This design was run with a modified .lib file in place of the original IHP SG13G2 PDK's. Gate delays, capacitances and power were changed (see the excerpt below), so these are not the results of the original IHP SG13G2. The PDK's .lef, .gds and wire RC files are unchanged.

[src/rtl/crossbar_pkg.sv]
// Shared types and helpers for the streaming crossbar arbitration path.
package crossbar_pkg;

    typedef enum logic {
        IDLE = 1'b0,
        BUSY = 1'b1
    } arb_state_t;

    // Index width for a given source count; never narrower than one bit.
    function automatic int clog2(input int value);
        int result = 0;
        for (int v = value - 1; v > 0; v = v >> 1) result++;
        return (result < 1) ? 1 : result;
    endfunction

    // Packet quota of one source: a programmed zero still allows one packet.
    function automatic logic [31:0] packet_quota(input logic [31:0] weight);
        return (weight == 32'd0) ? 32'd1 : weight;
    endfunction

endpackage

[src/rtl/rr_priority_pick.sv]
// Rotating priority pick: first requesting source at or after ptr, wrapping
// past the top index back to source 0.
module rr_priority_pick
    import crossbar_pkg::*;
#(
    parameter int S_DATA_COUNT = 5,
    parameter int T_ID___WIDTH = clog2(S_DATA_COUNT)
) (
    input  logic [S_DATA_COUNT-1:0] request_mask,
    input  logic [T_ID___WIDTH-1:0] ptr,
    output logic                    found,
    output logic [S_DATA_COUNT-1:0] onehot,
    output logic [T_ID___WIDTH-1:0] index
);

    logic [T_ID___WIDTH-1:0] cand_idx [S_DATA_COUNT];
    logic [S_DATA_COUNT-1:0] cand_req;

    genvar gi;

    // Candidate gi is the source gi places after ptr; ptr is always below S_DATA_COUNT.
    for (gi = 0; gi < S_DATA_COUNT; gi++) begin : g_cand
        logic [T_ID___WIDTH:0] sum;
        assign sum = {1'b0, ptr} + (T_ID___WIDTH+1)'(gi);
        assign cand_idx[gi] = (sum >= (T_ID___WIDTH+1)'(S_DATA_COUNT))
                            ? T_ID___WIDTH'(sum - (T_ID___WIDTH+1)'(S_DATA_COUNT))
                            : T_ID___WIDTH'(sum);
        assign cand_req[gi] = request_mask[cand_idx[gi]];
    end

    always_comb begin
        found = |cand_req;
        index = '0;
        for (int k = S_DATA_COUNT - 1; k >= 0; k--) begin
            if (cand_req[k]) index = cand_idx[k];
        end
    end

    for (gi = 0; gi < S_DATA_COUNT; gi++) begin : g_onehot
        assign onehot[gi] = found && (index == T_ID___WIDTH'(gi));
    end

endmodule

[src/rtl/weighted_rr_arbiter.sv]
// Packet-level weighted round-robin arbiter: holds the grant for whole packets,
// up to a per-source packet quota, and re-arbitrates with no bubble on release.
module weighted_rr_arbiter
    import crossbar_pkg::*;
#(
    parameter int S_DATA_COUNT = 5,
    parameter int T_ID___WIDTH = clog2(S_DATA_COUNT),
    parameter int WEIGHT_WIDTH = 4
) (
    input  logic                                 clk,
    input  logic                                 rst,
    input  logic [S_DATA_COUNT-1:0]              request_mask_i,
    input  logic [S_DATA_COUNT-1:0]              s_last_i,
    input  logic [S_DATA_COUNT*WEIGHT_WIDTH-1:0] weight_i,
    input  logic                                 m_ready_i,
    output logic [S_DATA_COUNT-1:0]              grant_o,
    output logic [T_ID___WIDTH-1:0]              m_id_o,
    output logic                                 m_valid_o,
    output logic                                 m_last_o
);

    arb_state_t              state_reg;
    logic [T_ID___WIDTH-1:0] ptr_reg;
    logic [T_ID___WIDTH-1:0] id_reg;
    logic [WEIGHT_WIDTH-1:0] credit_reg;
    logic                    first_beat_reg;
    logic [S_DATA_COUNT-1:0] grant_reg;

    logic [WEIGHT_WIDTH-1:0] weight_arr [S_DATA_COUNT];
    logic                    busy;
    logic                    handshake;
    logic                    last_handshake;
    logic                    forfeit;
    logic                    turn_done;
    logic [T_ID___WIDTH-1:0] release_ptr;
    logic [T_ID___WIDTH-1:0] pick_ptr;
    logic                    pick_found;
    logic [S_DATA_COUNT-1:0] pick_onehot;
    logic [T_ID___WIDTH-1:0] pick_index;
    logic [WEIGHT_WIDTH-1:0] pick_quota;

    genvar gi;
    for (gi = 0; gi < S_DATA_COUNT; gi++) begin : g_weight
        assign weight_arr[gi] = weight_i[gi*WEIGHT_WIDTH +: WEIGHT_WIDTH];
    end

    assign busy      = (state_reg == BUSY);
    assign m_valid_o = busy & request_mask_i[id_reg];
    assign m_last_o  = busy & s_last_i[id_reg];
    assign grant_o   = grant_reg;
    assign m_id_o    = id_reg;

    assign handshake      = m_valid_o & m_ready_i;
    assign last_handshake = handshake & m_last_o;
    // A holder with nothing to send at a packet boundary gives up the rest of its turn.
    assign forfeit        = busy & first_beat_reg & ~request_mask_i[id_reg];
    assign turn_done      = forfeit | (last_handshake & (credit_reg <= WEIGHT_WIDTH'(1)));
    assign release_ptr    = (id_reg == T_ID___WIDTH'(S_DATA_COUNT - 1))
                          ? '0 : id_reg + T_ID___WIDTH'(1);
    assign pick_ptr       = turn_done ? release_ptr : ptr_reg;

    rr_priority_pick #(
        .S_DATA_COUNT (S_DATA_COUNT),
        .T_ID___WIDTH (T_ID___WIDTH)
    ) u_pick (
        .request_mask (request_mask_i),
        .ptr          (pick_ptr),
        .found        (pick_found),
        .onehot       (pick_onehot),
        .index        (pick_index)
    );

    assign pick_quota = WEIGHT_WIDTH'(packet_quota(32'(weight_arr[pick_index])));

    always_ff @(posedge clk) begin
        if (rst) begin
            state_reg      <= IDLE;
            ptr_reg        <= '0;
            id_reg         <= '0;
            credit_reg     <= '0;
            first_beat_reg <= 1'b0;
            grant_reg      <= '0;
        end else if (state_reg == IDLE || turn_done) begin
            if (turn_done) ptr_reg <= release_ptr;
            if (pick_found) begin
                state_reg      <= BUSY;
                id_reg         <= pick_index;
                grant_reg      <= pick_onehot;
                credit_reg     <= pick_quota;
                first_beat_reg <= 1'b1;
            end else begin
                state_reg      <= IDLE;
                grant_reg      <= '0;
                credit_reg     <= '0;
                first_beat_reg <= 1'b0;
            end
        end else if (last_handshake) begin
            credit_reg     <= credit_reg - WEIGHT_WIDTH'(1);
            first_beat_reg <= 1'b1;
        end else if (handshake) begin
            first_beat_reg <= 1'b0;
        end
    end

endmodule

[config.mk]
export PLATFORM = ihp-sg13g2
export DESIGN_NAME = weighted_rr_arbiter
export DESIGN_NICKNAME = d
export VERILOG_FILES = /design/src/rtl/crossbar_pkg.sv /design/src/rtl/rr_priority_pick.sv /design/src/rtl/weighted_rr_arbiter.sv
export SDC_FILE = /design/constraint.sdc
export NUM_CORES = 1
export LEC_CHECK = 0
export BUFFER_PORTS_ARGS = -buffer_cell sg13g2_buf_4
export CAP_MARGIN = 30
export CORE_MARGIN = 20
export CORE_UTILIZATION = 50
export DETAILED_ROUTE_END_ITERATION = 16
export GPL_TIMING_DRIVEN = 0
export LIB_FILES = /design/modified/sg13g2_stdcell_typ_1p20V_25C.lib
export PLACE_DENSITY = 0.83
export RECOVER_POWER = 100
export REMOVE_ABC_BUFFERS = 1
export SLEW_MARGIN = 10
export SYNTH_ARGS = -nofsm -noshare
export SYNTH_HDL_FRONTEND = slang
export SYNTH_HIERARCHICAL = 1
export SYNTH_SLANG_ARGS = --single-unit
[constraint.sdc]
create_clock -name clk -period 6.7 [get_ports clk]
set_clock_uncertainty 0.1 [all_clocks]
set_input_delay 0.335 -clock clk [delete_from_list [all_inputs] [get_ports clk]]
set_output_delay 0.335 -clock clk [all_outputs]
set_load 0.02 [all_outputs]
[ihp-sg13g2_excerpts/config.mk]
# Some lines of ihp-sg13g2/config.mk
# The design's config.mk overrides what is set with ?=.
export DONT_USE_CELLS += \
sg13g2_lgcp_1 \
sg13g2_sighold \
sg13g2_slgcp_1 \
sg13g2_dfrbp_2
export CORE_MARGIN ?= 17.5
export PLACE_DENSITY ?= 0.65
export MIN_ROUTING_LAYER    ?= Metal2
export MAX_ROUTING_LAYER    ?= Metal5
[ihp-sg13g2_excerpts/tech.lef]
# Some lines of ihp-sg13g2/lef/sg13g2_tech.lef
LAYER Metal1
  TYPE ROUTING ;
  DIRECTION HORIZONTAL ;
  PITCH 0.42 ;
  WIDTH 0.16 ;
END Metal1
LAYER Metal2
  TYPE ROUTING ;
  DIRECTION VERTICAL ;
  PITCH 0.48 ;
  WIDTH 0.20 ;
END Metal2
LAYER Metal3
  TYPE ROUTING ;
  DIRECTION HORIZONTAL ;
  PITCH 0.42 ;
  WIDTH 0.20 ;
END Metal3
LAYER Metal4
  TYPE ROUTING ;
  DIRECTION VERTICAL ;
  PITCH 0.48 ;
  WIDTH 0.20 ;
END Metal4
LAYER Metal5
  TYPE ROUTING ;
  DIRECTION HORIZONTAL ;
  PITCH 0.42 ;
  WIDTH 0.20 ;
END Metal5
# Some lines of ihp-sg13g2/lef/sg13g2_stdcell.lef
SITE CoreSite
  CLASS CORE ;
  SIZE 0.48 BY 3.78 ;
END CoreSite
[ihp-sg13g2_excerpts/setRC.tcl]
# Some lines of ihp-sg13g2/setRC.tcl
# kohm/um and pF/um, for estimates until the routed wires are extracted.
set_layer_rc -layer Metal2 -resistance 2.53519E-03 -capacitance 1.69121E-04
set_layer_rc -layer Metal3 -resistance 1.54329E-03 -capacitance 1.82832E-04
set_layer_rc -layer Metal4 -resistance 6.31424E-04 -capacitance 1.66454E-04
set_layer_rc -layer Metal5 -resistance 6.84051E-04 -capacitance 8.57431E-05
set_wire_rc -signal -resistance 2.07259E-03 -capacitance 1.73072E-04
set_wire_rc -clock -resistance 2.48603E-03 -capacitance 1.44812E-04
[ihp-sg13g2_excerpts/modified/cells.lib]
/* Modified .lib (not the original IHP SG13G2 values) */
/* An excerpt, not the whole library; the values are the modified ones that the flow read. It holds,
   for a selection of cell families, the type with the most total area after synthesis (run 1). Some
   cells of the worst setup path after layout (run 1) are included. Some of that path's arcs have
   their delay table, with only the index points near the path's slews and loads. Where several
   tables fit an arc's edges, the slowest sets its delay; tables that set no delay on this path are
   left out. The other tables are samples, cut to their first index points. Everything else is left
   out. */
/* /design/modified/sg13g2_stdcell_typ_1p20V_25C.lib (modified) */
library (sg13g2_stdcell_typ_1p20V_25C) {
  delay_model : table_lookup;
  capacitive_load_unit (1,pf);
  leakage_power_unit : "1pW";
  time_unit : "1ns";
  voltage_unit : "1V";
  nom_voltage : 1.2;
  power_lut_template (POWER_7x7ds1) {
    variable_1 : input_transition_time;
    variable_2 : total_output_net_capacitance;
  }
  lu_table_template (TIMING_DELAY_7x7ds1) {
    variable_1 : input_net_transition;
    variable_2 : total_output_net_capacitance;
  }
  power_lut_template (passive_POWER_7x1ds1) {
    variable_1 : input_transition_time;
  }
  cell (sg13g2_a21oi_1) {
    area : 9.072;
    cell_leakage_power : 67.5414;
    pin (Y) {
      direction : "output";
      function : "!((A1*A2)+B1)";
      max_capacitance : 0.3;
      timing () {
        related_pin : "A1";
        timing_sense : negative_unate;
        timing_type : combinational;
        cell_rise (TIMING_DELAY_7x7ds1) {
          index_1 ("0.0186, 0.0966, 0.174");
          index_2 ("0.001, 0.0234");
          values ( \
            "0.041281, 0.157259", \
            "0.0639301, 0.185823", \
            "0.0763282, 0.209838" \
          );
        }
      }
    }
    pin (A1) {
      direction : "input";
      capacitance : 0.00265225;
      rise_capacitance : 0.00262761;
      fall_capacitance : 0.00267689;
    }
    pin (A2) {
      direction : "input";
      capacitance : 0.00268355;
      rise_capacitance : 0.00272432;
      fall_capacitance : 0.00264278;
    }
    pin (B1) {
      direction : "input";
      capacitance : 0.0025329;
      rise_capacitance : 0.00259494;
      fall_capacitance : 0.00247086;
    }
  }
  cell (sg13g2_and2_1) {
    area : 9.072;
    cell_leakage_power : 83.9421;
    pin (X) {
      direction : "output";
      function : "(A*B)";
      max_capacitance : 0.3;
      timing () {
        related_pin : "B";
        timing_sense : positive_unate;
        timing_type : combinational;
        cell_rise (TIMING_DELAY_7x7ds1) {
          index_1 ("0.174, 0.3294");
          index_2 ("0.001, 0.0234");
          values ( \
            "0.113031, 0.178195", \
            "0.141003, 0.208489" \
          );
        }
      }
    }
    pin (A) {
      direction : "input";
      capacitance : 0.0022883;
      rise_capacitance : 0.00228993;
      fall_capacitance : 0.00228667;
    }
    pin (B) {
      direction : "input";
      capacitance : 0.00228251;
      rise_capacitance : 0.00233055;
      fall_capacitance : 0.00223447;
    }
  }
  cell (sg13g2_buf_1) {
    area : 7.2576;
    pin (X) {
      direction : "output";
      function : "A";
      max_capacitance : 0.3;
      timing () {
        related_pin : "A";
        timing_sense : positive_unate;
        timing_type : combinational;
        cell_rise (TIMING_DELAY_7x7ds1) {
          index_1 ("0.0186, 0.0966, 0.174");
          index_2 ("0.001, 0.0234, 0.039, 0.0648");
          values ( \
            "0.0352876, 0.0818736, 0.112813, 0.163881", \
            "0.0589118, 0.105952, 0.136941, 0.18793", \
            "0.0736895, 0.121253, 0.152184, 0.203258" \
          );
        }
      }
    }
    pin (A) {
      direction : "input";
      capacitance : 0.00235393;
      rise_capacitance : 0.00238444;
      fall_capacitance : 0.00232341;
    }
  }
  cell (sg13g2_buf_8) {
    area : 23.5872;
    cell_leakage_power : 394.833;
    pin (X) {
      direction : "output";
      function : "A";
      max_capacitance : 2.4;
    }
    pin (A) {
      direction : "input";
      capacitance : 0.00890841;
      rise_capacitance : 0.0090572;
      fall_capacitance : 0.00875963;
    }
  }
  cell (sg13g2_dfrbpq_1) {
    area : 48.9888;
    cell_leakage_power : 270.573;
    pin (Q) {
      direction : "output";
      function : "IQ";
      max_capacitance : 0.3;
      timing () {
        related_pin : "CLK";
        timing_sense : non_unate;
        timing_type : rising_edge;
        cell_rise (TIMING_DELAY_7x7ds1) {
          index_1 ("0.0186, 0.0966");
          index_2 ("0.001, 0.0234");
          values ( \
            "0.171943, 0.243712", \
            "0.213271, 0.285672" \
          );
        }
      }
    }
    pin (CLK) {
      direction : "input";
      capacitance : 0.00265889;
      rise_capacitance : 0.00285058;
      fall_capacitance : 0.00243526;
      internal_power () {
        rise_power (passive_POWER_7x1ds1) {
          index_1 ("0.0186, 0.0966, 0.174");
          values ( \
            "0.0192214, 0.0185493, 0.0185952" \
          );
        }
      }
    }
    pin (D) {
      direction : "input";
      capacitance : 0.00136284;
      rise_capacitance : 0.00135315;
      fall_capacitance : 0.00137253;
    }
    pin (RESET_B) {
      direction : "input";
      capacitance : 0.00488319;
      rise_capacitance : 0.00489273;
      fall_capacitance : 0.00487524;
    }
    ff (IQ,IQN) {
      clear : "RESET_B'";
      clocked_on : "CLK";
      next_state : "D";
    }
  }
  cell (sg13g2_inv_1) {
    area : 5.4432;
    cell_leakage_power : 30.8716;
    pin (Y) {
      direction : "output";
      function : "!(A)";
      max_capacitance : 0.3;
      timing () {
        related_pin : "A";
        timing_sense : negative_unate;
        timing_type : combinational;
        cell_rise (TIMING_DELAY_7x7ds1) {
          index_1 ("0.0186, 0.0966, 0.174");
          index_2 ("0.001, 0.0234");
          values ( \
            "0.0168631, 0.0696155", \
            "0.0326634, 0.104451", \
            "0.0405566, 0.132045" \
          );
        }
      }
    }
    pin (A) {
      direction : "input";
      capacitance : 0.00220794;
      rise_capacitance : 0.00224778;
      fall_capacitance : 0.0021681;
    }
  }
  cell (sg13g2_mux2_1) {
    area : 18.144;
    cell_leakage_power : 165.047;
    pin (X) {
      direction : "output";
      function : "(!S*A0)+(S*A1)";
      max_capacitance : 0.3;
      timing () {
        related_pin : "S";
        timing_sense : negative_unate;
        timing_type : combinational;
        when : "(A0 * !A1)";
        cell_rise (TIMING_DELAY_7x7ds1) {
          index_1 ("0.0966, 0.174");
          index_2 ("0.001, 0.0234");
          values ( \
            "0.138443, 0.202934", \
            "0.157703, 0.22217" \
          );
        }
      }
      internal_power () {
        related_pin : "S";
        rise_power (POWER_7x7ds1) {
          index_1 ("0.0186, 0.0966");
          index_2 ("0.001, 0.0234");
          values ( \
            "0.0112552, 0.0117271", \
            "0.0111419, 0.0115899" \
          );
        }
      }
    }
    pin (A0) {
      direction : "input";
      capacitance : 0.00308641;
      rise_capacitance : 0.00313354;
      fall_capacitance : 0.00303927;
    }
    pin (A1) {
      direction : "input";
      capacitance : 0.00320192;
      rise_capacitance : 0.00324886;
      fall_capacitance : 0.00315498;
    }
    pin (S) {
      direction : "input";
      capacitance : 0.00560584;
      rise_capacitance : 0.00565721;
      fall_capacitance : 0.00555447;
    }
  }
  cell (sg13g2_nand3_1) {
    area : 9.072;
    cell_leakage_power : 40.105;
    pin (Y) {
      direction : "output";
      function : "!(A*B*C)";
      max_capacitance : 0.3;
    }
    pin (A) {
      direction : "input";
      capacitance : 0.00296616;
      rise_capacitance : 0.00300321;
      fall_capacitance : 0.00292911;
    }
    pin (B) {
      direction : "input";
      capacitance : 0.00309977;
      rise_capacitance : 0.00320836;
      fall_capacitance : 0.00299119;
    }
    pin (C) {
      direction : "input";
      capacitance : 0.00306855;
      rise_capacitance : 0.00319326;
      fall_capacitance : 0.00294383;
    }
  }
  cell (sg13g2_nand3b_1) {
    area : 12.7008;
    pin (Y) {
      direction : "output";
      function : "!(!A_N*B*C)";
      max_capacitance : 0.3;
      timing () {
        related_pin : "B";
        timing_sense : negative_unate;
        timing_type : combinational;
        cell_rise (TIMING_DELAY_7x7ds1) {
          index_1 ("0.0186, 0.0966");
          index_2 ("0.001, 0.0234, 0.039");
          values ( \
            "0.0218823, 0.0699339, 0.102499", \
            "0.0427779, 0.102458, 0.135892" \
          );
        }
      }
    }
    pin (A_N) {
      direction : "input";
      capacitance : 0.00228924;
      rise_capacitance : 0.0023201;
      fall_capacitance : 0.00225837;
    }
    pin (B) {
      direction : "input";
      capacitance : 0.00306228;
      rise_capacitance : 0.00317115;
      fall_capacitance : 0.0029534;
    }
    pin (C) {
      direction : "input";
      capacitance : 0.00307954;
      rise_capacitance : 0.00320448;
      fall_capacitance : 0.00295459;
    }
  }
  cell (sg13g2_nor2b_1) {
    area : 9.072;
    cell_leakage_power : 78.1548;
    pin (Y) {
      direction : "output";
      function : "!(A+!B_N)";
      max_capacitance : 0.3;
      timing () {
        related_pin : "A";
        timing_sense : negative_unate;
        timing_type : combinational;
        cell_rise (TIMING_DELAY_7x7ds1) {
          index_1 ("0.0186, 0.0966");
          index_2 ("0.001, 0.0234");
          values ( \
            "0.0236657, 0.112619", \
            "0.0390302, 0.136251" \
          );
        }
      }
    }
    pin (A) {
      direction : "input";
      capacitance : 0.0026896;
      rise_capacitance : 0.00275759;
      fall_capacitance : 0.00262161;
    }
    pin (B_N) {
      direction : "input";
      capacitance : 0.00208466;
      rise_capacitance : 0.00211244;
      fall_capacitance : 0.00205688;
    }
  }
  cell (sg13g2_o21ai_1) {
    area : 9.072;
    cell_leakage_power : 94.98;
    pin (Y) {
      direction : "output";
      function : "!((A1+A2)*B1)";
      max_capacitance : 0.3;
      timing () {
        related_pin : "A1";
        timing_sense : negative_unate;
        timing_type : combinational;
        cell_fall (TIMING_DELAY_7x7ds1) {
          index_1 ("0.0186, 0.0966");
          index_2 ("0.0234, 0.039");
          values ( \
            "0.115935, 0.168999", \
            "0.144775, 0.198223" \
          );
        }
      }
      internal_power () {
        related_pin : "B1";
        rise_power (POWER_7x7ds1) {
          index_1 ("0.0186, 0.0966");
          index_2 ("0.001, 0.0234");
          values ( \
            "0.0017434, 0.00227209", \
            "0.00158552, 0.00202911" \
          );
        }
      }
    }
    pin (A1) {
      direction : "input";
      capacitance : 0.00273096;
      rise_capacitance : 0.00280599;
      fall_capacitance : 0.00265593;
    }
    pin (A2) {
      direction : "input";
      capacitance : 0.00270589;
      rise_capacitance : 0.00285731;
      fall_capacitance : 0.00255446;
    }
    pin (B1) {
      direction : "input";
      capacitance : 0.0025998;
      rise_capacitance : 0.00267269;
      fall_capacitance : 0.00252691;
    }
  }
  cell (sg13g2_or2_1) {
    area : 9.072;
    pin (X) {
      direction : "output";
      function : "(A+B)";
      max_capacitance : 0.3;
      timing () {
        related_pin : "B";
        timing_sense : positive_unate;
        timing_type : combinational;
        cell_fall (TIMING_DELAY_7x7ds1) {
          index_1 ("0.0186, 0.0966");
          index_2 ("0.001, 0.0234");
          values ( \
            "0.0774147, 0.135716", \
            "0.106179, 0.165259" \
          );
        }
      }
    }
    pin (A) {
      direction : "input";
      capacitance : 0.00271563;
      rise_capacitance : 0.00270523;
      fall_capacitance : 0.00272601;
    }
    pin (B) {
      direction : "input";
      capacitance : 0.00252683;
      rise_capacitance : 0.00258386;
      fall_capacitance : 0.0024698;
    }
  }
  cell (sg13g2_or3_1) {
    area : 12.7008;
    cell_leakage_power : 63.4;
    pin (X) {
      direction : "output";
      function : "(A+B+C)";
      max_capacitance : 0.3;
    }
    pin (A) {
      direction : "input";
      capacitance : 0.00285365;
      rise_capacitance : 0.00286529;
      fall_capacitance : 0.00284203;
    }
    pin (B) {
      direction : "input";
      capacitance : 0.00278039;
      rise_capacitance : 0.00282082;
      fall_capacitance : 0.00273997;
    }
    pin (C) {
      direction : "input";
      capacitance : 0.00264339;
      rise_capacitance : 0.00274933;
      fall_capacitance : 0.00253746;
    }
  }
  cell (sg13g2_tiehi) {
    area : 7.2576;
    cell_leakage_power : 34.8397;
    pin (L_HI) {
      direction : "output";
      function : "1";
    }
  }
  cell (sg13g2_xnor2_1) {
    area : 14.5152;
    cell_leakage_power : 103.227;
    pin (Y) {
      direction : "output";
      function : "!(A^B)";
      max_capacitance : 0.3;
      timing () {
        related_pin : "A";
        timing_sense : non_unate;
        timing_type : combinational;
        cell_rise (TIMING_DELAY_7x7ds1) {
          index_1 ("0.0186, 0.0966");
          index_2 ("0.001, 0.0234");
          values ( \
            "0.041341, 0.141675", \
            "0.0622727, 0.166123" \
          );
        }
      }
    }
    pin (A) {
      direction : "input";
      capacitance : 0.00612775;
      rise_capacitance : 0.00616393;
      fall_capacitance : 0.00609157;
    }
    pin (B) {
      direction : "input";
      capacitance : 0.00554626;
      rise_capacitance : 0.00556947;
      fall_capacitance : 0.00552304;
    }
  }
}
# results with the modified .lib
# Yosys cells after proc, flatten, opt, wreduce, memory -nomap -nowiden
# Index checks and enable logic that the tools add are counted.
[totals] regBits=17 inputBits=33 out_inout_bits=10 word_cells=96
[classes] addsub=11 order_cmp=13 eq_ne=5 mux=38 bitwise_logic=11 reduce_logical=12
[op_table] operator="$mux W3" n=12
[op_table] operator="$lt A3 B4 Y1 const B" n=6
[op_table] operator="$mux W4" n=6
[op_table] operator="$bmux W1 S3" n=7
[op_table] operator="$ge A4 B3 Y1 const B" n=4
[op_table] operator="$sub A3 B3 Y3 const B" n=5
[op_table] operator="$bmux W4 S3" n=1
[op_table] operator="$mux W1" n=11
[op_table] operator="$add A3 B2 Y4 const B" n=2
[op_table] operator="$and A1 B1 Y1" n=7
[op_table] operator="$eq A3 B2 Y1 const B" n=2
[op_table] operator="$eq A3 B3 Y1 const B" n=2
[op_table] operator="$logic_and A1 B1 Y1" n=5
[op_table] operator="$mux W5" n=1
[op_table] operator="$reduce_or A5 Y1" n=1
[op_table] operator="$add A3 B1 Y4 const B" n=1
[op_table] operator="$add A3 B3 Y4 const B" n=1
[op_table] operator="$ge A4 B4 Y1 const B" n=1
[op_table] operator="$le A4 B1 Y1 const B" n=1
[op_table] operator="$logic_not A4 Y1" n=1
[op_table] operator="$not A3 Y4" n=1
[op_table] operator="$sub A4 B1 Y4 const B" n=1
[op_table] operator="$add A3 B1 Y3 const B" n=1
[op_table] operator="$eq A3 B1 Y1 const B" n=1
[op_table] operator="8 further kinds" n=9

# Logic depth before layout (Yosys ltp)
# Gate-level depths: netlist (run 1).
[depth] depth_word=26 mapped_depth=23 mapped_depth_nobuf=19

# Hierarchy
# The synthesis (run 1) kept the hierarchy.
[modules_own_cells] module="weighted_rr_arbiter" n_inst=1 cells_each=159 area_per_inst_um2=2411.2 seq_area_each_um2=832.8
[modules_own_cells] module="rr_priority_pick" n_inst=1 cells_each=111 area_per_inst_um2=1162.7 seq_area_each_um2=0.0

# Worst setup path after synthesis (run 1)
# No wires, ideal clock.
[synth_timing] path_kind="reg2reg" from="register id_reg[2] (netlist: m_id_o[2])" to="register credit_reg[0]" setup_time_ps=133 arrival_time_ps=2556 required_time_ps=6467 path_slack_ps=3911 stages_incl_launch_ff=20 path_buffers=1 synth_period_minus_slack_ps=2789 path_cell_list="dfrbpq_1 > buf_16 > mux2_1 > a221oi_1 > and2_1 > o21ai_1 > mux2_1 > mux2_2 > a22oi_1 > nand3_1 > or3_1 > and4_1 > o21ai_1 > mux2_1 > nand3b_1 > o21ai_1 > or2_1 > o21ai_1 > nand3_1 > a21oi_1"
[synth_between] elab_chain_len=26 elab_cells_between_ends=61 cone_classes="add/sub (10); order compare (5); eq/ne (1); mux (32); bitwise (9); reduce/logical (4)"
[synth_lines] item="from (decl)" line_no="weighted_rr_arbiter.sv:24" source="logic [T_ID___WIDTH-1:0] id_reg;"
[synth_lines] item="from (signal assigned)" line_no="weighted_rr_arbiter.sv:87" source="id_reg <= pick_index;"
[synth_lines] item="$bmux W1 S3" line_no="weighted_rr_arbiter.sv:48, weighted_rr_arbiter.sv:56"
[synth_lines] item="$mux W1 (implied by the code)" line_no="weighted_rr_arbiter.sv:48, weighted_rr_arbiter.sv:56"
[synth_lines] item="$and A1 B1 Y1" line_no="weighted_rr_arbiter.sv:48" source="assign m_valid_o = busy & request_mask_i[id_reg];"
[synth_lines] item="$and A1 B1 Y1" line_no="weighted_rr_arbiter.sv:53" source="assign handshake = m_valid_o & m_ready_i;"
[synth_lines] item="$and A1 B1 Y1" line_no="weighted_rr_arbiter.sv:54" source="assign last_handshake = handshake & m_last_o;"
[synth_lines] item="$and A1 B1 Y1" line_no="weighted_rr_arbiter.sv:57" source="assign turn_done = forfeit | (last_handshake & (credit_reg <= WEIGHT_WIDTH'(1)));"
[synth_lines] item="$or A1 B1 Y1" line_no="weighted_rr_arbiter.sv:57"
[synth_lines] item="$mux W3 (*)"
[synth_lines] item="named net pick_ptr[0]" line_no="weighted_rr_arbiter.sv:36" source="logic [T_ID___WIDTH-1:0] pick_ptr;"
[synth_lines] item="[10 not listed]"
[synth_lines] item="named net pick_index[0]" line_no="weighted_rr_arbiter.sv:39" source="logic [T_ID___WIDTH-1:0] pick_index;"
[synth_lines] item="$not A3 Y4 (implied by the code) (*)" line_no="weighted_rr_arbiter.sv:73" source="assign pick_quota = WEIGHT_WIDTH'(packet_quota(32'(weight_arr[pick_index])));"
[synth_lines] item="$bmux W4 S3 (*)" line_no="weighted_rr_arbiter.sv:73"
[synth_lines] item="$mux W4 (implied by the code) (*) (2 in series)" line_no="weighted_rr_arbiter.sv:73"
[synth_lines] item="$logic_not A4 Y1" line_no="crossbar_pkg.sv:18" source="return (weight == 32'd0) ? 32'd1 : weight;"
[synth_lines] item="$mux W4 (*)" line_no="crossbar_pkg.sv:18"
[synth_lines] item="$mux W4 (*)" line_no="weighted_rr_arbiter.sv:85" source="if (pick_found) begin"
[synth_lines] item="$mux W4 (*)" line_no="weighted_rr_arbiter.sv:83" source="end else if (state_reg == IDLE || turn_done) begin"
[synth_lines] item="to (signal assigned)" line_no="weighted_rr_arbiter.sv:89" source="credit_reg <= pick_quota;"
[synth_lines] item="to (signal assigned)" line_no="weighted_rr_arbiter.sv:98" source="credit_reg <= credit_reg - WEIGHT_WIDTH'(1);"
[synth_lines] item="to (decl)" line_no="weighted_rr_arbiter.sv:25" source="logic [WEIGHT_WIDTH-1:0] credit_reg;"
# The timed path passes the listed nets; every way through them passes the cells marked *. The select of a mux whose other input is x is not followed.
# A chain may end at the register's enable or synchronous reset.

# Worst setup path after layout (run 1)
# Same ends and word-level chain as after synthesis.

# The excerpt's cells in the synthesized netlist (run 1)
[synth_cell_usage] cell="dfrbpq_1" n=17 area_um2=832.8
[synth_cell_usage] cell="mux2_1" n=17 area_um2=308.4
[synth_cell_usage] cell="o21ai_1" n=24 area_um2=217.7
[synth_cell_usage] cell="nand3_1" n=23 area_um2=208.7
[synth_cell_usage] cell="a21oi_1" n=20 area_um2=181.4
[synth_cell_usage] cell="nor2b_1" n=15 area_um2=136.1
[synth_cell_usage] cell="buf_8" n=5 area_um2=117.9
[synth_cell_usage] cell="and2_1" n=9 area_um2=81.6
[synth_cell_usage] cell="inv_1" n=13 area_um2=70.8
[synth_cell_usage] cell="nand3b_1" n=5 area_um2=63.5
[synth_cell_usage] cell="or3_1" n=3 area_um2=38.1
[synth_cell_usage] cell="xnor2_1" n=2 area_um2=29.0
[synth_cell_usage] cell="or2_1" n=2 area_um2=18.1
[synth_cell_usage] cell="buf_1" n=1 area_um2=7.3
[synth_cell_usage] cell="tiehi" n=1 area_um2=7.3
[synth_cell_usage] cell="types not in the excerpt (24)" n=113 area_um2=1255.0
[synth_cell_usage] cell="total" n=270 area_um2=3573.8

# Slew, load and delay along the final worst setup path (run 1)
# With extracted wires. A load is pins plus wire; the timer also models wire resistance, so a delay can differ from the table's value at that load.
[layout_path_start] path_kind="reg2reg" launch_clk_at_ns=0.1290
[layout_arcs] cell="dfrbpq_1" pins="CLK to Q" edges="rise to rise" wire_delay_in_ns=0.0000 input_slew_ns=0.0274 load_cap_pF=0.0190 cell_delay_ns=0.2340
[layout_arcs] cell="buf_1" pins="A to X" edges="rise to rise" wire_delay_in_ns=0.0003 input_slew_ns=0.0931 load_cap_pF=0.0433 cell_delay_ns=0.1441
[layout_arcs] cell="mux2_1" pins="S to X" edges="rise to fall" wire_delay_in_ns=0.0004 input_slew_ns=0.1288 load_cap_pF=0.0080 cell_delay_ns=0.1874
[layout_arcs] cell="a221oi_1" pins="A2 to Y" edges="fall to rise" wire_delay_in_ns=0.0001 input_slew_ns=0.0445 load_cap_pF=0.0220 cell_delay_ns=0.2786
[layout_arcs] cell="and2_1" pins="B to X" edges="rise to rise" wire_delay_in_ns=0.0003 input_slew_ns=0.2899 load_cap_pF=0.0032 cell_delay_ns=0.1405
[layout_arcs] cell="o21ai_1" pins="A1 to Y" edges="rise to fall" wire_delay_in_ns=0.0000 input_slew_ns=0.0313 load_cap_pF=0.0243 cell_delay_ns=0.1233
[layout_arcs] cell="mux2_1" pins="S to X" edges="fall to rise" wire_delay_in_ns=0.0004 input_slew_ns=0.1291 load_cap_pF=0.0036 cell_delay_ns=0.1539
[layout_arcs] cell="buf_1" pins="A to X" edges="rise to rise" wire_delay_in_ns=0.0000 input_slew_ns=0.0315 load_cap_pF=0.0170 cell_delay_ns=0.0723
[layout_arcs] cell="buf_1" pins="A to X" edges="rise to rise" wire_delay_in_ns=0.0002 input_slew_ns=0.0545 load_cap_pF=0.0445 cell_delay_ns=0.1343
[layout_arcs] cell="mux2_1" pins="S to X" edges="rise to fall" wire_delay_in_ns=0.0009 input_slew_ns=0.1322 load_cap_pF=0.0161 cell_delay_ns=0.2103
[layout_arcs] cell="a22oi_1" pins="B1 to Y" edges="fall to rise" wire_delay_in_ns=0.0001 input_slew_ns=0.0680 load_cap_pF=0.0063 cell_delay_ns=0.0952
[layout_arcs] cell="nand3_1" pins="A to Y" edges="rise to fall" wire_delay_in_ns=0.0001 input_slew_ns=0.0839 load_cap_pF=0.0154 cell_delay_ns=0.1190
[layout_arcs] cell="or3_1" pins="B to X" edges="fall to fall" wire_delay_in_ns=0.0002 input_slew_ns=0.1131 load_cap_pF=0.0065 cell_delay_ns=0.1613
[layout_arcs] cell="and4_1" pins="A to X" edges="fall to fall" wire_delay_in_ns=0.0001 input_slew_ns=0.0393 load_cap_pF=0.0034 cell_delay_ns=0.0728
[layout_arcs] cell="o21ai_1" pins="A1 to Y" edges="fall to rise" wire_delay_in_ns=0.0000 input_slew_ns=0.0231 load_cap_pF=0.0129 cell_delay_ns=0.1245
[layout_arcs] cell="buf_1" pins="A to X" edges="rise to rise" wire_delay_in_ns=0.0002 input_slew_ns=0.1296 load_cap_pF=0.0372 cell_delay_ns=0.1393
[layout_arcs] cell="mux2_1" pins="S to X" edges="rise to fall" wire_delay_in_ns=0.0009 input_slew_ns=0.1116 load_cap_pF=0.0035 cell_delay_ns=0.1706
[layout_arcs] cell="nand3b_1" pins="B to Y" edges="fall to rise" wire_delay_in_ns=0.0000 input_slew_ns=0.0333 load_cap_pF=0.0035 cell_delay_ns=0.0315
[layout_arcs] cell="o21ai_1" pins="B1 to Y" edges="rise to fall" wire_delay_in_ns=0.0000 input_slew_ns=0.0357 load_cap_pF=0.0106 cell_delay_ns=0.0634
[layout_arcs] cell="or2_1" pins="B to X" edges="fall to fall" wire_delay_in_ns=0.0001 input_slew_ns=0.0701 load_cap_pF=0.0032 cell_delay_ns=0.1020
[layout_arcs] cell="o21ai_1" pins="A2 to Y" edges="fall to rise" wire_delay_in_ns=0.0000 input_slew_ns=0.0260 load_cap_pF=0.0042 cell_delay_ns=0.0690
[layout_arcs] cell="nand3_1" pins="C to Y" edges="rise to fall" wire_delay_in_ns=0.0000 input_slew_ns=0.0662 load_cap_pF=0.0039 cell_delay_ns=0.0680
[layout_arcs] cell="a21oi_1" pins="A1 to Y" edges="fall to rise" wire_delay_in_ns=0.0000 input_slew_ns=0.0503 load_cap_pF=0.0024 cell_delay_ns=0.0578
[layout_capture] arrival_time_ns=3.0866 required_time_ns=6.5976 path_slack_ns=3.5110

# results with the modified .lib
==> impl_metrics.csv, run 1 <==
group,metric,value,unit
route,dr.first_iter.drc_count,143,
logic_synthesis,ys_top_cells_by_area,"dfrbpq_1 23%, mux2_1 8.6%, o21ai_1 6.1%",
cts,clk_root_buffer_cell,"buf_4",
route,num_vias,2202,
finish,max_reg_flops,5,
power_and_ir_drop,total_power_divided_by_cell_area,196,nW/um2
global_route,grt_antenna_before_repair,0,
global_route,vias_in_the_first_global_route,2134,
logic_synthesis,synthDominantAreaCellType,"dfrbpq_1",
worst_setup_path,buf_inv_on_cp,4,
floorplan,die_y,125,um
worst_setup_path,critical_path.endpoint_type,"flop",
sta,max_freq,0.314,GHz
logic_synthesis,post_synthesis_sequential_area_ratio,23.3,%
power_and_ir_drop,combPwrFrac,51.6,%
logic_synthesis,combined_area_of_all_synthesized_cells,3570,um2
finish,final_cell_count_no_fill,348,
logic_synthesis,post_synth.cell_area_avg,13.2,um2
power_and_ir_drop,power_report.internal_total,574,uW
worst_setup_path,cp_slowest_cell,"a221oi_1",
cts,cts.hold.buffers_added,0,
route,final_antenna_net_count,0,
placed_design,dp_hpwl,6710,um
cts,cts-buffers-inserted,5,
power_and_ir_drop,power.share.clock,9.6,%
sta,period_share,47.6,%
cts,clkTransAtPathRegs,0.03,ns
placed_design,numPlacedInstances,340,
worst_setup_path,timing.critical_path.cells,"buf_1 > mux2_1 > a221oi_1 > and2_1 > o21ai_1 > mux2_1 > buf_1 > buf_1 > mux2_1 > a22oi_1 > nand3_1 > or3_1 > and4_1 > o21ai_1 > buf_1 > mux2_1 > nand3b_1 > o21ai_1 > or2_1 > o21ai_1 > nand3_1 > a21oi_1",
worst_setup_path,cp.required,6.60,ns
power_and_ir_drop,power.net_switching,254,uW
cts,clock_tree.htree_level_count,2,
sta,fin_crit,3.19,ns
finish,layout.filler_cells,373,
cts,cts_resized,0,
floorplan,floorplan.die_area,15500,um2
floorplan,rows,21,
worst_setup_path,timing.critical_path.arrival,3.09,ns
global_route,global_route.overflow_total,0,
sta,timing_max_transition_violations_final,0,
cts,insertion_delay,0.13,ns
cts,cts_num_sinks,17,
logic_synthesis,postSynthCellCount,270,
power_and_ir_drop,p_leak,103,nW
finish,layout-drive-gt1-share,14.9,%
floorplan,tap_cells,0,
floorplan,boundary_pin_count,43,
floorplan,core-area,6670,um2
floorplan,die_w,125,um
route,drt_wl_total,8240,um
placed_design,globalplace.congestion,0.531,
finish,nets,380,
global_route,grt_start_max_net_pins,9,
power_and_ir_drop,netSwitchingFraction,30.7,%
sta,rsz0062_at_grt,"false",
worst_setup_path,crit_fanout,8,
worst_setup_path,critical_path.top_delay_family,"compound AO/OA/AOI/OAI gates",
status,run_status,"finished clean",
floorplan,initial_utilization,53.6,%
worst_setup_path,setup.worst_path.class,"reg2reg",
route,first_pass_iters,4,
power_and_ir_drop,peakVddDrop,1700,uV
global_route,globalRouteTotalUtil,7.37,%
cts,cts.path.max_buffers,2,
global_route,grt_pass1_wl,13300,um
sta,maxSlewHeadroom,76.1,%
sta,setup_viol,0,
sta,worst-slew-pin-transition,0.599,ns
sta,tns,0,ns
job,max-cap-violations,0,
hold_path,timing.hold.worst.class,"reg2reg",
sta,fanout_violations,0,
worst_setup_path,worstSetupStartpointType,"flop",
power_and_ir_drop,power_frac_seq,38.8,%
logic_synthesis,dominantRegCellSynth,"dfrbpq_1",
cts,clock_tree_from_tritoncts,"done",
worst_setup_path,slowest_cell_delay_on_critical_path,0.28,ns
route,drcViolationCount,0,
placed_design,port-buffer-count,42,
cts,post-cts-setup-buffers,0,
finish,antenna_cells,0,
route,avgViaCountPerCell,6.33,
logic_synthesis,synth_cell_type_count,39,
logic_synthesis,synth_largest_type_area_fraction,23.3,%
logic_synthesis,synth-seq-cells,17,
route,wire_per_inst,23.7,um
worst_setup_path,register_to_register_setup_slack,3.51,ns
logic_synthesis,synthesis.yosys.warnings,4,
finish,flow.area_growth_from_synthesis,18.4,%
sta,finalHoldViolations,0,
==> cell type report <==
| cell class | instances | area [um2] | area share [%] |
|---|---|---|---|
| Tie cell | 17 | 123 | 2.91 |
| Sequential cell | 17 | 833 | 19.7 |
| Inverter | 13 | 70.8 | 1.67 |
| Multi-Input combinational cell | 223 | 2370 | 55.9 |
| Clock buffer | 8 | 99.8 | 2.36 |
| Timing Repair Buffer | 70 | 740 | 17.5 |
==> per-layer routing <==
layer   share of wire, %  track usage (%)  wire [um]  vias up
Metal1                 -                -          -     1122
Metal2                51             19.2       4180      993
Metal3                44             11.0       3630       87
Metal4               5.3            0.331        436        0
Metal5                 0                0          0        -
==> power by group through the flow <==
stage / Clock, mW / Combinational, mW / Sequential [mW]
global placement: 0 / 0.397 / 0.328
floorplan: 0 / 0.294 / 0.331
finish: 0.0798 / 0.428 / 0.321
detailed placement: 0 / 0.437 / 0.324
CTS: 0.0809 / 0.439 / 0.322
global route: 0.0857 / 0.462 / 0.324
==> cells by family (layout without fill, tap and decap cells) <==
kind of cell,Yosys count,count (layout),synth area share (%)
and+or+nand+nor,123,123,31.5
AOI/OAI and AO/OA,74,74,21.7
buffers and inverters,29,91,9.80
muxes,22,22,11.9
DFF,17,17,23.3
xor gates and xnor gates,4,4,1.62
other,1,17,0.203
==> cells in the final DEF (no fill, tap or decap), types with 3 or more instances in the layout <==
master	instances
buf_1	38
buf_4	37
o21ai_1	24
a21oi_1	23
nand3_1	23
nand2_1	20
mux2_1	18
nor2_1	17
dfrbpq_1	17
tiehi	17
nor2b_1	15
a22oi_1	14
inv_1	13
and2_1	9
nor3_1	7
nand2b_1	7
a221oi_1	5
nand3b_1	5
a21o_1	5
or3_1	3
a21oi_2	3
nor4_1	3
nand2_2	3
buf_2	3
mux2_2	3
==> tightest hold or removal path, cell delays in order, from the launching register on <==
cell and delay [ns]:
dfrbpq_1 0.20, nand2_2 0.02, a21oi_1 0.04
==> through the flow <==
| step | total power [mW] | setup WS, ns | cell area, um2 | hold WS, ns | util [%] |
|---|---|---|---|---|---|
| finish | 0.829 | 3.51 | 4230 | 0.202 | 63.5 |
| floorplan | 0.625 | 3.67 | 3410 | 0.213 | - |
| global route | 0.871 | 3.29 | 4230 | 0.205 | 63.5 |
| detailed placement | 0.761 | 3.49 | 4220 | 0.196 | 63.3 |
| global placement | 0.725 | 3.19 | 4020 | 0.188 | 60.3 |
| CTS | 0.842 | 3.52 | 4320 | 0.205 | 64.8 |
==> cells in the mapped netlist, drive strengths merged (3+ instances only) <==
cell type	n
nand3	23
o21ai	24
a221oi	5
nand3b	5
or3	3
buf	15
nand2b	8
dfrbpq	17
nor2b	15
nor2	17
or2	3
inv	13
mux2	21
a22oi	14
a21oi	26
nor3	7
and2	9
a21o	5
nor4	3
nand2	23
==> final timing paths <==
path                           start                          to  cells past startpoint
max reg2reg   m_id_o[2]$_SDFFE_PP0P_  credit_reg[0]$_SDFFE_PP0P_                     22
max           m_id_o[2]$_SDFFE_PP0P_  credit_reg[0]$_SDFFE_PP0P_                     22
min          grant_o[0]$_SDFFE_PP0P_     grant_o[0]$_SDFFE_PP0P_                      2
min reg2reg  grant_o[0]$_SDFFE_PP0P_     grant_o[0]$_SDFFE_PP0P_                      2
Power figures use the tool's default switching activity.
==> run 2: changes to the inputs <==
ABC_AREA = 1   (was not set)
PLACE_DENSITY = 0.84   (was 0.83)
clock period = 3.3 ns   (was 6.7 ns; I/O delays follow)
# results with the modified .lib
==> impl_metrics.csv, run 2 <==
group,metric,value,unit
cts,clock_tree.htree_level_count,2,
status,run_status,"finished clean",
placed_design,dp_hpwl,6370,um
hold_path,hold_path_end,"m_id_o[0]$_SDFFE_PP0P_",
sta,tns,0,ns
logic_synthesis,post_synth.cell_area_avg,10.8,um2
logic_synthesis,synth_simple_gate_area_share,58.2,%
logic_synthesis,main_combinational_cell_family_by_area_after_synthesis,"simple AND/OR/NAND/NOR gates",
route,drcViolationCount,0,
finish,max_reg_flops,5,
floorplan,rows,21,
worst_setup_path,critical_path.endpoint_type,"flop",
logic_synthesis,postSynthCellCount,318,
placed_design,numPlacedInstances,381,
cts,post-cts-setup-buffers,0,
logic_synthesis,synthMostInstantiatedCell,"nor2_1",
sta,timing_max_transition_violations_final,0,
worst_setup_path,crit_fanout,8,
finish,postLayoutCellArea,4190,um2
route,dr.first_iter.drc_count,93,
finish,flow.area_growth_from_synthesis,21.7,%
floorplan,initial_utilization,52.5,%
logic_synthesis,synth_common_cells,"60 x nor2_1, 54 x nand2_1, 28 x inv_1, 26 x nor2b_1",
floorplan,die_w,123,um
logic_synthesis,synth_compound_area_share,7.42,%
logic_synthesis,synthDominantAreaCellType,"dfrbpq_1",
finish,sequential_cell_area,833,um2
worst_setup_path,cp.required,3.20,ns
global_route,grt_start_max_net_pins,9,
route,num_vias,2119,
sta,fanout_violations,0,
cts,clk_root_buffer_cell,"buf_4",
sta,period_share,86.1,%
route,avgViaCountPerCell,5.45,
global_route,grt_antenna_before_repair,0,
placed_design,port-buffer-count,42,
floorplan,tap_cells,0,
finish,antenna_cells,0,
global_route,vias_in_the_first_global_route,2174,
floorplan,core-area,6550,um2
placed_design,globalplace.congestion,0.525,
logic_synthesis,synthesis.yosys.warnings,4,
logic_synthesis,synth.area.mux_share,0,%
route,first_pass_iters,4,
cts,clock_tree_from_tritoncts,"done",
cts,insertion_delay,0.13,ns
sta,finalHoldViolations,0,
worst_setup_path,register_to_register_setup_slack,0.46,ns
global_route,grt_pass1_wl,12700,um
worst_setup_path,timing.critical_path.arrival,2.75,ns
finish,layout.cells.most_common_list,"62 x nor2_1, 56 x nand2_1, 38 x buf_4",
finish,multi_input_logic_area,2280,um2
hold_path,hold_path.startpoint,"rst",
logic_synthesis,synth-xor-area-share,1.26,%
sta,setup_viol,0,
cts,clkTransAtPathRegs,0.03,ns
route,drt_wl_total,7520,um
worst_setup_path,reg2reg_to,"credit_reg[0]$_SDFFE_PP0P_",
finish,mostFrequentLayoutCell,"nor2_1",
route,wire_per_inst,19.3,um
cts,cts-buffers-inserted,5,
floorplan,boundary_pin_count,43,
worst_setup_path,r2r.worst_path.cells,38,
cts,cts_resized,0,
logic_synthesis,dominantRegCellSynth,"dfrbpq_1",
worst_setup_path,worstSetupStartpointType,"flop",
cts,cts_num_sinks,17,
placed_design,detailed_place.area,4170,um2
job,max-cap-violations,0,
logic_synthesis,synth-seq-cells,17,
worst_setup_path,setup.worst_path.class,"reg2reg",
hold_path,hold_depth,3,
floorplan,floorplan.die_area,15100,um2
finish,final_core_util,63.9,%
finish,layout.filler_cells,394,
sta,rsz0062_at_grt,"false",
sta,worst-slew-pin-transition,0.199,ns
logic_synthesis,ys_top_cells_by_area,"dfrbpq_1 24%, nor2_1 13%, nand2_1 11%",
sta,maxSlewHeadroom,92.1,%
sta,max_freq,0.352,GHz
global_route,globalRouteTotalUtil,7.04,%
cts,cts.hold.buffers_added,0,
cts,cts.path.max_buffers,2,
finish,final_cell_count_no_fill,389,
worst_setup_path,slowest_cell_delay_on_critical_path,0.20,ns
logic_synthesis,synth_largest_type_area_fraction,24.2,%
floorplan,die_y,123,um
global_route,global_route.overflow_total,0,
logic_synthesis,combined_area_of_all_synthesized_cells,3440,um2
hold_path,timing.hold.worst.class,"in2reg",
logic_synthesis,synth_cell_type_count,23,
route,final_antenna_net_count,0,
worst_setup_path,cp_slowest_cell,"dfrbpq_1",
finish,nets,421,
worst_setup_path,crit-reg2reg-launch,"m_id_o[1]$_SDFFE_PP0P_",
logic_synthesis,post_synthesis_sequential_area_ratio,24.2,%
finish,layout-drive-gt1-share,23.4,%
sta,fin_crit,2.84,ns
run 2: how the worst max path moves through the flow:
stage                      startpoint                         end  slack (ns)  cells after the start
2_1_floorplan  m_id_o[0]$_SDFFE_PP0P_  credit_reg[0]$_SDFFE_PP0P_        1.04                     37
3_3_place_gp   m_id_o[0]$_SDFFE_PP0P_  credit_reg[0]$_SDFFE_PP0P_        0.66                     38
3_5_place_dp   m_id_o[1]$_SDFFE_PP0P_  credit_reg[0]$_SDFFE_PP0P_        0.63                     39
4_1_cts        m_id_o[0]$_SDFFE_PP0P_  credit_reg[0]$_SDFFE_PP0P_        0.61                     39
5_1_grt        m_id_o[0]$_SDFFE_PP0P_  credit_reg[0]$_SDFFE_PP0P_        0.14                     39
6_report       m_id_o[1]$_SDFFE_PP0P_  credit_reg[0]$_SDFFE_PP0P_        0.46                     38
run 2: stage by stage:
step	hold slack, ns	setup slack, ns
5_1_grt	0.163	0.143
3_3_place_gp	0.185	0.664
6_report	0.153	0.457
2_1_floorplan	0.116	1.04
4_1_cts	0.154	0.608
3_5_place_dp	0.191	0.632
run 2: worst max-delay path, delay by kind of cell (launching register included):
family          cells  cell delay (ns)
buf+inv            10             0.71
compound gates      2             0.21
simple gates       26             1.45
flops               1             0.20
run 2: layout make-up:
type,instances,area share (%)
flip-flops and latches,17,19.9
repair buffers,52,14.7
clock buffers,8,2.38
tie cells,17,2.94
inverters,38,5.54
multi-input cells,257,54.5
run 2: routing by layer:
metal   track usage [%]  routed length (um)  vias up
Metal5                0                   0        -
Metal4                0                 240        0
Metal3             10.7                3190       51
Metal2             18.5                4090      923
Metal1                -                   -     1145
run 2: cells by family after synthesis:
logic type,after synthesis
AND/OR/NAND/NOR,228
buffers and inverters,43
AO/OA/AOI/OAI,26
flip-flops,17
XOR/XNOR,3
other,1
Power of run 2 is not shown: default switching activity piles up to over one toggle a cycle in this logic, so the estimate is an artifact.
==> run 3: changes to the inputs <==
ABC_AREA = not set   (was 1)
PLACE_DENSITY = 0.83   (was 0.84)
# results with the modified .lib
==> impl_metrics.csv, run 3 (synthesis gave the netlist of run 1 again) <==
group,metric,value,unit
worst_setup_path,critical_path.endpoint_type,"flop",
floorplan,tap_cells,0,
cts,clock_tree_from_tritoncts,"done",
floorplan,rows,21,
route,num_vias,2199,
route,avgViaCountPerCell,6.30,
hold_path,hold_depth,2,
global_route,globalRouteTotalUtil,7.37,%
power_and_ir_drop,power_report.internal_total,1.18,mW
route,drcViolationCount,0,
finish,postLayoutCellArea,4260,um2
placed_design,globalplace.congestion,0.531,
global_route,grt_pass1_wl,13300,um
sta,fanout_violations,0,
finish,antenna_cells,0,
status,run_status,"finished clean",
route,final_antenna_net_count,0,
cts,clkTransAtPathRegs,0.03,ns
global_route,grt_start_max_net_pins,9,
sta,worst-slew-pin-transition,0.614,ns
cts,cts-buffers-inserted,5,
power_and_ir_drop,combPwrFrac,52.0,%
power_and_ir_drop,power_frac_seq,38.5,%
worst_setup_path,timing.critical_path.arrival,2.95,ns
sta,period_share,92.5,%
worst_setup_path,cp.required,3.20,ns
floorplan,initial_utilization,53.6,%
route,drt_wl_total,8220,um
placed_design,detailed_place.area,4220,um2
hold_path,hold_path.startpoint,"rst",
hold_path,hold_path_end,"credit_reg[2]$_SDFFE_PP0P_",
sta,maxSlewHeadroom,75.5,%
power_and_ir_drop,peakVddDrop,3440,uV
worst_setup_path,setup.worst_path.class,"reg2reg",
power_and_ir_drop,power.net_switching,518,uW
floorplan,floorplan.die_area,15500,um2
power_and_ir_drop,total_power_divided_by_cell_area,398,nW/um2
cts,cts.path.max_buffers,2,
global_route,grt_antenna_before_repair,0,
placed_design,port-buffer-count,42,
route,wire_per_inst,23.6,um
floorplan,core-area,6670,um2
finish,nets,381,
cts,cts.hold.buffers_added,0,
power_and_ir_drop,netSwitchingFraction,30.5,%
global_route,vias_in_the_first_global_route,2134,
worst_setup_path,register_to_register_setup_slack,0.25,ns
finish,max_reg_flops,5,
worst_setup_path,crit_fanout,8,
finish,mostFrequentLayoutCell,"buf_4",
finish,layout.cells.most_common_list,"38 x buf_4, 35 x buf_1, 24 x o21ai_1",
sta,setup_viol,0,
floorplan,die_w,125,um
finish,layout-drive-gt1-share,16.9,%
floorplan,boundary_pin_count,43,
cts,cts_num_sinks,17,
cts,clock_tree.htree_level_count,2,
job,max-cap-violations,0,
sta,finalHoldViolations,0,
route,first_pass_iters,4,
worst_setup_path,crit-reg2reg-launch,"m_id_o[2]$_SDFFE_PP0P_",
sta,timing_max_transition_violations_final,0,
sta,max_freq,0.328,GHz
floorplan,die_y,125,um
placed_design,dp_hpwl,6710,um
finish,final_core_util,63.9,%
sta,rsz0062_at_grt,"false",
finish,flow.area_growth_from_synthesis,19.3,%
sta,finalHoldWorstSlack,0.0406,ns
worst_setup_path,r2r.worst_path.cells,21,
sta,fin_crit,3.05,ns
hold_path,timing.hold.worst.class,"in2reg",
worst_setup_path,reg2reg_to,"credit_reg[0]$_SDFFE_PP0P_",
cts,clk_root_buffer_cell,"buf_4",
cts,insertion_delay,0.13,ns
power_and_ir_drop,power.share.clock,9.5,%
power_and_ir_drop,p_leak,103,nW
global_route,global_route.overflow_total,0,
worst_setup_path,worstSetupStartpointType,"flop",
route,dr.first_iter.drc_count,108,
==> run 3: how the worst max path moves through the flow <==
stage | from | end | slack [ns] | cells after the start
floorplan | m_id_o[2]$_SDFFE_PP0P_ | credit_reg[0]$_SDFFE_PP0P_ | 0.27 | 17
global placement | m_id_o[2]$_SDFFE_PP0P_ | credit_reg[0]$_SDFFE_PP0P_ | -0.21 | 18
detailed placement | m_id_o[2]$_SDFFE_PP0P_ | credit_reg[0]$_SDFFE_PP0P_ | 0.13 | 21
CTS | m_id_o[1]$_SDFFE_PP0P_ | credit_reg[0]$_SDFFE_PP0P_ | 0.12 | 21
global route | m_id_o[2]$_SDFFE_PP0P_ | credit_reg[0]$_SDFFE_PP0P_ | 0.04 | 22
finish | m_id_o[2]$_SDFFE_PP0P_ | credit_reg[0]$_SDFFE_PP0P_ | 0.25 | 21
==> run 3: area by class of cell <==
class / instances / area (um2)
inverters: 13 / 70.8
repair buffers: 71 / 760
fillers: 366 / 2400
multi-input cells: 223 / 2380
clock buffers: 8 / 99.8
tie cells: 17 / 123
flip-flops and latches: 17 / 833
==> run 3: what timing repair did <==
item,CTS,global route
gates resized for setup,0,4
setup buffers,0,1
setup endpoints to repair,0,4
==> run 3: per-layer routing <==
layer | GRT usage [%] | share of wire [%] | wire (um) | vias to the layer above
Metal3 | 11.0 | 44 | 3610 | 85
Metal2 | 19.2 | 51 | 4170 | 991
Metal5 | 0 | 0 | 0 | -
Metal4 | 0.331 | 5.4 | 444 | 0
Metal1 | - | - | - | 1123
==> run 3: through the flow <==
stage          setup TNS, ns  setup slack [ns]  power, mW  std cells
6_report                   0             0.248       1.70        349
3_3_place_gp          -0.498            -0.207       1.47        312
4_1_cts                    0             0.121       1.71        348
5_1_grt                    0            0.0354       1.78        349
2_1_floorplan              0             0.271       1.27        270
3_5_place_dp               0             0.131       1.55        340
==> run 3: critical path, cell delays in order, from the launching register on <==
cell,delay (ns)
dfrbpq_1,0.24
buf_2,0.11
mux2_1,0.17
a221oi_1,0.25
and2_1,0.14
o21ai_1,0.12
mux2_1,0.15
buf_1,0.08
buf_2,0.11
mux2_2,0.21
mux2_2,0.17
mux2_1,0.13
nand2b_1,0.08
a21oi_1,0.10
buf_1,0.15
mux2_1,0.18
a22oi_1,0.08
o21ai_1,0.07
or2_1,0.10
o21ai_1,0.07
nand3_1,0.07
a21oi_1,0.06
==> run 3: power groups by stage <==
stage               registers (mW)  logic (mW)  clock network [mW]
floorplan                    0.672       0.597                   0
global placement             0.666       0.806                   0
detailed placement           0.658       0.887                   0
CTS                          0.654       0.890               0.164
global route                 0.657       0.953               0.174
finish                       0.653       0.882               0.162
